**src/rtl/axis_pkt_arbiter_pkg.sv**
```systemverilog
`default_nettype none
// ----------------------------------------------------------------------------
// axis_pkt_arbiter_pkg : state encoding and width helpers for the packet arbiter
// Rev 1.0
// ----------------------------------------------------------------------------
package axis_pkt_arbiter_pkg;

  typedef enum logic [0:0] {
    IDLE = 1'b0,
    XFER = 1'b1
  } state_t;

  function automatic int clog2(input int n);
    int r;
    r = 0;
    for (int i = 0; i < 31; i++) begin
      if ((1 << i) < n) r = i + 1;
    end
    return r;
  endfunction

  function automatic int grant_width(input int n);
    return (clog2(n) < 1) ? 1 : clog2(n);
  endfunction

endpackage
`default_nettype wire

```
**src/rtl/axis_rr_pick.sv**
```systemverilog
`default_nettype none
// ----------------------------------------------------------------------------
// axis_rr_pick : first requester at or after base, searching modulo N
// Rev 1.0
// ----------------------------------------------------------------------------
module axis_rr_pick #(
  parameter int N = 2,
  parameter int W = 1
) (
  input  logic [N-1:0] req,
  input  logic [W-1:0] base,
  output logic [W-1:0] idx,
  output logic         found
);

  logic [W-1:0] cand;

  // Walk from the farthest offset back to base so the nearest requester wins.
  always_comb begin
    idx   = '0;
    found = 1'b0;
    cand  = '0;
    for (int k = N - 1; k >= 0; k--) begin
      cand = W'((int'(base) + k) % N);
      if (req[cand]) begin
        idx   = cand;
        found = 1'b1;
      end
    end
  end

endmodule
`default_nettype wire

```
**src/rtl/axis_pkt_arbiter.sv**
```systemverilog
`default_nettype none
// ----------------------------------------------------------------------------
// axis_pkt_arbiter : packet-locked round-robin merge of AXI4-Stream sources
// Rev 1.0
// ----------------------------------------------------------------------------
module axis_pkt_arbiter
  import axis_pkt_arbiter_pkg::*;
#(
  parameter int C_NUM_SLAVES  = 2,
  parameter int C_TDATA_WIDTH = 32,
  parameter int C_CNT_WIDTH   = 16
) (
  input  logic                                   ACLK,
  input  logic                                   ARESETN,
  input  logic [C_NUM_SLAVES-1:0]                S_AXIS_TVALID,
  input  logic [C_NUM_SLAVES*C_TDATA_WIDTH-1:0]  S_AXIS_TDATA,
  input  logic [C_NUM_SLAVES*C_TDATA_WIDTH/8-1:0] S_AXIS_TKEEP,
  input  logic [C_NUM_SLAVES-1:0]                S_AXIS_TLAST,
  output logic [C_NUM_SLAVES-1:0]                S_AXIS_TREADY,
  input  logic [C_NUM_SLAVES-1:0]                S_DONE,
  output logic                                   M_AXIS_TVALID,
  output logic [C_TDATA_WIDTH-1:0]               M_AXIS_TDATA,
  output logic [C_TDATA_WIDTH/8-1:0]             M_AXIS_TKEEP,
  output logic                                   M_AXIS_TLAST,
  input  logic                                   M_AXIS_TREADY,
  output logic [grant_width(C_NUM_SLAVES)-1:0]   GRANT,
  output logic [C_CNT_WIDTH-1:0]                 PKT_CNT,
  output logic                                   DONE
);

  localparam int KW = C_TDATA_WIDTH / 8;
  localparam int GW = grant_width(C_NUM_SLAVES);
  localparam logic [GW-1:0] LAST_IDX = GW'(C_NUM_SLAVES - 1);

  state_t        state, state_nxt;
  logic [GW-1:0] last_grant, grant_nxt;
  logic [GW-1:0] pick_base, pick_idx;
  logic          pick_found;
  logic          eop;

  // One picker serves both searches: from last_grant+1 when idle, GRANT+1 at end of packet.
  assign pick_base = (state == XFER) ? (GRANT + GW'(1)) : (last_grant + GW'(1));

  axis_rr_pick #(
    .N (C_NUM_SLAVES),
    .W (GW)
  ) u_pick (
    .req   (S_AXIS_TVALID),
    .base  (pick_base),
    .idx   (pick_idx),
    .found (pick_found)
  );

  always_comb begin
    state_nxt     = state;
    grant_nxt     = GRANT;
    eop           = 1'b0;
    M_AXIS_TVALID = 1'b0;
    M_AXIS_TDATA  = '0;
    M_AXIS_TKEEP  = '0;
    M_AXIS_TLAST  = 1'b0;
    S_AXIS_TREADY = '0;
    if (ARESETN) begin
      case (state)
        IDLE: begin
          if (pick_found) begin
            grant_nxt = pick_idx;
            state_nxt = XFER;
          end
        end
        XFER: begin
          M_AXIS_TVALID        = S_AXIS_TVALID[GRANT];
          M_AXIS_TDATA         = S_AXIS_TDATA[GRANT*C_TDATA_WIDTH +: C_TDATA_WIDTH];
          M_AXIS_TKEEP         = S_AXIS_TKEEP[GRANT*KW +: KW];
          M_AXIS_TLAST         = S_AXIS_TLAST[GRANT];
          S_AXIS_TREADY[GRANT] = M_AXIS_TREADY;
          eop = M_AXIS_TVALID && M_AXIS_TREADY && M_AXIS_TLAST;
          if (eop) begin
            if (pick_found) grant_nxt = pick_idx;
            else            state_nxt = IDLE;
          end
        end
        default: state_nxt = IDLE;
      endcase
    end
  end

  always_ff @(posedge ACLK) begin
    if (!ARESETN) begin
      state      <= IDLE;
      GRANT      <= '0;
      last_grant <= LAST_IDX;
      PKT_CNT    <= '0;
      DONE       <= 1'b0;
    end else begin
      state <= state_nxt;
      GRANT <= grant_nxt;
      DONE  <= (&S_DONE) && (state == IDLE) && !(|S_AXIS_TVALID);
      if (eop) begin
        PKT_CNT    <= PKT_CNT + C_CNT_WIDTH'(1);
        last_grant <= GRANT;
      end
    end
  end

endmodule
`default_nettype wire
```
**config.mk**
```make
export PLATFORM = asap7
export DESIGN_NAME = axis_pkt_arbiter
export DESIGN_NICKNAME = d
export VERILOG_FILES = /design/src/rtl/axis_pkt_arbiter_pkg.sv /design/src/rtl/axis_rr_pick.sv /design/src/rtl/axis_pkt_arbiter.sv
export SDC_FILE = /design/constraint.sdc
export NUM_CORES = 1
export LEC_CHECK = 0
export BUFFER_PORTS_ARGS = -buffer_cell BUFx2_ASAP7_75t_R
export CORE_MARGIN = 1
export CORE_UTILIZATION = 48
export CORNER = BC
export CTS_BUF_LIST = BUFx2_ASAP7_75t_R
export CTS_CLUSTER_SIZE = 24
export DETAILED_ROUTE_END_ITERATION = 12
export PLACE_DENSITY = 0.93
export SLEW_MARGIN = 40
export SYNTH_ARGS = -nofsm -noshare
export SYNTH_HDL_FRONTEND = slang
export SYNTH_SLANG_ARGS = --single-unit
```
**constraint.sdc**
```tcl
# times in ps, capacitances in fF
create_clock -name ACLK -period 405 [get_ports ACLK]
set_input_delay 121.5 -clock ACLK [delete_from_list [all_inputs] [get_ports ACLK]]
set_output_delay 121.5 -clock ACLK [all_outputs]
set_load 3 [all_outputs]
```
==> results of run 1 <==
## state kept, by name (all words and copies together), names as in the netlist
signal      flops
PKT_CNT        16
state           1
DONE            1
GRANT           1
last_grant      1
## worst paths after layout
path	end	slack [ps]	depth (start not counted)
worst max register to register	PKT_CNT[14]$_SDFFE_PN0P_	108	6
worst max-delay path	M_AXIS_TKEEP[2]	42	5
worst min-delay path	PKT_CNT[15]$_SDFFE_PN0P_	43	1
worst min register to register	PKT_CNT[15]$_SDFFE_PN0P_	43	1
## per-layer routing
layer  routed length [µm]  global-route usage (%)  part of all wire (%)  vias up
M7                      0                       0                     0        -
M6                      0                       0                     0        0
M5                     56                   4.552                   8.1        0
M4                     95                   3.797                    14       65
M3                    288                   17.78                    42      187
M2                    252                   20.33                    36     1215
M1                      -                       -                     -     1053
## cells in the final DEF, fill, tap and decap left out, types with 2 or more instances in the layout
master and count:
OR2x2 4, INVx1 21, BUFx3 2, INVx2 3
OR3x1 8, OR4x1 5, AOI21x1 2, AND3x1 6
DFFHQNx1 20, OAI21x1 4, AND2x2 86, XNOR2x2 6
BUFx2 141, OA21x2 2, AO21x1 43, NAND2x1 2
NOR2x1 3, OR5x1 2, OA211x2 6
## final cells by class
class,instances,area [µm²],share of cell area [%]
multi-input combinational,186,17.58,48.20
timing repair buffer,140,10.24,28.06
sequential,20,5.832,15.99
tap,52,1.516,4.157
inverter,23,1.035,2.838
clock buffer,3,0.2187,0.5995
clock inverter,1,0.05832,0.1599
## power by group through the flow
stage                     clock network, W   logic, W  registers, W
after global routing             0.0000366  0.0000884     0.0000757
after CTS                        0.0000348  0.0000851     0.0000756
after global placement                   0  0.0000841     0.0000786
after detailed placement                 0  0.0000850     0.0000786
after floorplan                          0  0.0000587     0.0000785
final                            0.0000347  0.0000848     0.0000756
## critical path: stages, from the launching register on
cell and delay [ps]:
DFFHQNx1 39, BUFx3 38, INVx2 58, AO21x1 31
AND2x2 14, BUFx2 17
## through the flow
step	hold slack [ps]	power, W
floorplan	39.81	0.0001372
global placement	40.87	0.0001627
detailed placement	41.60	0.0001637
CTS	42.93	0.0001955
global route	44.76	0.0002006
finish	43.21	0.0001951
## logic make-up after synthesis
| kind of cell | Yosys count | synth area share [%] |
|---|---|---|
| AOI/OAI and AO/OA | 60 | 22.40 |
| DFF | 20 | 22.51 |
| and+or+nand+nor | 119 | 41.08 |
| xor gates and xnor gates | 7 | 4.389 |
| buffers and inverters | 40 | 9.623 |
==> out/results.tsv, run 1 <==
stage	metric	value	unit
run_status	status	completed	
clock_tree	Max Buffers Root-to-Sink	2	
finish	final core utilization	71.28	%
timing	endpoints failing setup	0	
timing	worst setup margin	42.50	ps
power_and_ir_drop	switching pwr	0.00006033	W
timing	highest clock rate	2759	MHz
floorplanning	Ports	139	
finish	final instance area	36.48	µm²
logic_synthesis	Post-Syn Area	25.91	µm²
setup_path	Critical Setup Path Class	flop to output pin	
place	pre-CTS WS	55.45	ps
timing	Max-slew headroom	64.58	%
setup_path	WP data required	284	ps
clock_tree	CTS Hold Buffers Added	0	
min_path	worst hold start	PKT_CNT[15]$_SDFFE_PN0P_	
logic_synthesis	count leader, synth	AND2x2	
place	Area after DPL	36.20	µm²
logic_synthesis	Mapped Nets	327	
routing	vias per inst	5.929	
timing	setup_tns	0	ps
logic_synthesis	Synth Instances	246	
finish	Total Nets Final	455	
logic_synthesis	area share of the largest cell type after synthesis	29.04	%
logic_synthesis	area leader, netlist	AND2x2	
job	max-cap violations	0	
grt	largest net degree at the start of global routing	45	
power_and_ir_drop	switching part of the total power	30.93	%
grt	GRT Total Usage	9.492	%
clock_tree	Clock Sinks	20	
timing	final period utilization	89.51	%
floorplanning	# rows	26	
logic_synthesis	Mean Syn Cell Area	0.1053	µm²
clock_tree	CTS tree	built	
routing	via count	2520	
finish	layout cell share with drive strength beyond 1	67.56	%
grt	vias in the first global route	2464	
clock_tree	CTS root buffer	BUFx2	
routing	DRT Pass-1 Iters	3	
logic_synthesis	Yosys cell types	26	
finish	fin cells	425	
place	RePlAce Congestion	0.5278	
grt	global-route wire length before repair	1.096	mm
grt	total grt overflow	0	
setup_path	CP Data Arrival Time	241	ps
timing	Final Max Slew Viols	0	
routing	WL final	693	µm
power_and_ir_drop	Clock power frac	17.8	%
floorplanning	die area	87.35	µm²
min_path	hold crit path type	flop to flop	
logic_synthesis	Seq/Total Area, Yosys	22.51	%
floorplanning	Initial Util	50.63	%
logic_synthesis	register bit total from synthesis	20	
setup_path	Crit. End Element	output pin	
timing	Worst Tran Pin Value	113.3	ps
power_and_ir_drop	Reg power frac	38.7	%
setup_path	RR Startpoint	GRANT$_SDFFE_PN0P_	
clock_tree	Clock Pin Slew Worst Setup and Hold Paths	26	ps
clock_tree	Worst-Skew Late Latency	34	ps
clock_tree	H-tree levels	1	
finish	Area growth syn-to-layout	40.80	%
timing	minimum clock period	362.5	ps
power_and_ir_drop	Comb power frac	43.5	%
logic_synthesis	Yosys warnings	1	
clock_tree	setup bufs post-CTS	0	
finish	fill count	293	
setup_path	Critical Path Start	GRANT$_SDFFE_PN0P_	
logic_synthesis	most used flip-flop cell after synthesis	DFFHQNx1	
routing	DRC viols	0	
floorplanning	overall die width	9.346	µm
power_and_ir_drop	static leakage	25.29	nW
logic_synthesis	Area contributors post-synth	AND2x2 29%, DFFHQNx1 23%, AO21x1 15%, BUFx2 3.9%, XNOR2x2 3.7%	
routing	ANT nets after route	0	
timing	unrepaired setup endpoints after global routing	false	
setup_path	critical path launch point type	flop	
place	port bufs	138	
power_and_ir_drop	maximum vdd drop	0.001385	V
logic_synthesis	top cells by count, synth	86 x AND2x2, 43 x AO21x1, 21 x INVx1, 20 x DFFHQNx1, 14 x BUFx2	
routing	DRT iter0 DRCs	71	
setup_path	Critical Path Fanout Max	44	
floorplanning	Die H	9.346	µm
power_and_ir_drop	P_int	0.0001347	W
logic_synthesis	Async SR Flop Fraction	0	%
clock_tree	total CTS buffers	3	
floorplanning	core area	51.18	µm²
finish	diode count	0	
place	Placed Instances	421	
timing	Layout Skew	2.404	ps
routing	detailed-route wire length per cell	1.631	µm
power_and_ir_drop	pwr/cell area	5348	nW/µm²
clock_tree	post-CTS sizing	0	
place	Detail Placement HPWL	579.6	µm
timing	final hold violation count	0	
(Power assumes the default switching activity.)
==> run 2, diff against run 1 <==
--- a/config.mk
+++ b/config.mk
@@ -12,7 +12,7 @@
 export CTS_BUF_LIST = BUFx2_ASAP7_75t_R
 export CTS_CLUSTER_SIZE = 24
 export DETAILED_ROUTE_END_ITERATION = 12
-export PLACE_DENSITY = 0.93
+export PLACE_DENSITY = 0.95
 export SLEW_MARGIN = 40
 export SYNTH_ARGS = -nofsm -noshare
 export SYNTH_HDL_FRONTEND = slang
==> run 2 against run 1 <==
  * Final area decreased by 0.16%
  * Utilization decreased by 0.11 points
  * Die area unchanged
  * Sequential power about the same
  * Global-route usage increased by 0.15 points
  * Setup slack improved by 6.8 ps
  * Maximum frequency increased by 1.9%
  * Power decreased by 1.3%
  * Worst hold slack got worse by 1.1 ps
  * First-iteration DRC count decreased by 24%
  * Via count increased by 2.1%
==> out/results.tsv, run 2 (synthesis results as in run 1) <==
stage	metric	value	unit
setup_path	Critical Path Fanout Max	38	
floorplanning	Ports	139	
finish	diode count	0	
routing	WL final	707	µm
job	max-cap violations	0	
setup_path	CP Data Arrival Time	234	ps
timing	highest clock rate	2811	MHz
power_and_ir_drop	static leakage	25.26	nW
timing	worst setup margin	49.31	ps
place	pre-CTS WS	55.67	ps
routing	ANT nets after route	0	
timing	final hold violation count	0	
routing	DRT iter0 DRCs	54	
min_path	hold crit path type	flop to flop	
floorplanning	Initial Util	50.63	%
min_path	Hold Path End	PKT_CNT[15]$_SDFFE_PN0P_	
finish	final instance area	36.42	µm²
setup_path	FF-to-FF path depth	5	
setup_path	WP data required	284	ps
setup_path	flop2flop setup slack	158	ps
routing	vias per inst	6.066	
timing	setup_tns	0	ps
place	port bufs	138	
floorplanning	Die H	9.346	µm
grt	global-route wire length before repair	1.109	mm
power_and_ir_drop	switching part of the total power	30.46	%
clock_tree	Clock Pin Slew Worst Setup and Hold Paths	24	ps
power_and_ir_drop	pwr/cell area	5289	nW/µm²
power_and_ir_drop	Comb power frac	44.1	%
place	Placed Instances	421	
clock_tree	H-tree levels	1	
setup_path	FF-to-FF End	PKT_CNT[15]$_SDFFE_PN0P_	
finish	layout cell share with drive strength beyond 1	67.47	%
power_and_ir_drop	maximum vdd drop	0.001405	V
grt	total grt overflow	0	
place	Detail Placement HPWL	586.5	µm
power_and_ir_drop	switching pwr	0.00005868	W
routing	via count	2572	
timing	endpoints failing setup	0	
power_and_ir_drop	Reg power frac	39.3	%
power_and_ir_drop	P_int	0.0001339	W
min_path	Hold Crit Depth	1	
finish	Total Nets Final	455	
finish	most common cell after layout, fill and taps aside	BUFx2	
floorplanning	die area	87.35	µm²
grt	GRT Total Usage	9.645	%
grt	largest net degree at the start of global routing	45	
finish	Most flops, register	PKT_CNT	
clock_tree	CTS root buffer	BUFx2	
clock_tree	setup bufs post-CTS	0	
clock_tree	CTS tree	built	
routing	DRT Pass-1 Iters	3	
clock_tree	Max Buffers Root-to-Sink	2	
timing	Layout Skew	2.610	ps
timing	Final Max Slew Viols	0	
setup_path	Crit. End Element	output pin	
clock_tree	total CTS buffers	3	
min_path	worst hold start	PKT_CNT[15]$_SDFFE_PN0P_	
timing	final period utilization	87.82	%
clock_tree	CTS Hold Buffers Added	0	
floorplanning	core area	51.18	µm²
run_status	status	completed	
floorplanning	# rows	26	
clock_tree	Worst-Skew Late Latency	34	ps
place	Area after DPL	36.20	µm²
setup_path	critical path launch point type	input port	
finish	Area growth syn-to-layout	40.57	%
timing	Worst Tran Pin Value	110.4	ps
power_and_ir_drop	Clock power frac	16.6	%
place	RePlAce Congestion	0.5428	
setup_path	RR Startpoint	GRANT$_SDFFE_PN0P_	
timing	Max-slew headroom	65.50	%
finish	fin cells	424	
finish	final core utilization	71.17	%
clock_tree	post-CTS sizing	0	
finish	most frequent cells in the layout	141 x BUFx2, 86 x AND2x2, 43 x AO21x1	
grt	vias in the first global route	2443	
finish	max reg flops	16	
setup_path	Critical Setup Path Class	input port to output pin	
routing	DRC viols	0	
clock_tree	Clock Sinks	20	
timing	minimum clock period	355.7	ps
timing	unrepaired setup endpoints after global routing	false	
routing	detailed-route wire length per cell	1.667	µm
floorplanning	overall die width	9.346	µm
-- run 2: worst max path at each step --
stage,slack (ps),to,cells past startpoint,start
floorplan,64,M_AXIS_TDATA[14],5,ARESETN
global placement,57,M_AXIS_TDATA[7],4,ARESETN
detailed placement,56,M_AXIS_TDATA[16],4,ARESETN
CTS,56,M_AXIS_TDATA[16],4,ARESETN
global route,50,M_AXIS_TLAST,4,ARESETN
finish,49,M_AXIS_TLAST,4,ARESETN
-- run 2: area by class of cell --
type,instances,area (µm²)
timing repair buffer,140,10.24
inverter,23,1.035
multi-input combinational,186,17.58
fill,295,14.76
sequential,20,5.832
tap,52,1.516
clock buffer,3,0.2187
-- run 2: critical path: stages --
cell    delay (ps)
BUFx2           12
AND2x2          38
AND2x2          32
BUFx2           17
-- run 2: per-stage QoR --
step / hold WS, ps / total power, W
6_report: 42.10 / 0.0001926
3_3_place_gp: 40.67 / 0.0001628
2_1_floorplan: 39.81 / 0.0001372
5_1_grt: 43.98 / 0.0001987
3_5_place_dp: 41.10 / 0.0001639
4_1_cts: 42.05 / 0.0001933
-- run 2: layer usage --
metal,routed length [µm],track usage [%]
M7,0,0
M6,0,0
M5,59,4.846
M4,105,4.032
M3,305,18.21
M2,236,20.13
-- run 2: power groups by stage --
stage          sequential, W  combinational [W]  clock [W]
2_1_floorplan      0.0000785          0.0000587          0
3_3_place_gp       0.0000787          0.0000840          0
3_5_place_dp       0.0000788          0.0000851          0
4_1_cts            0.0000757          0.0000852  0.0000324
5_1_grt            0.0000758          0.0000883  0.0000346
6_report           0.0000757          0.0000850  0.0000319
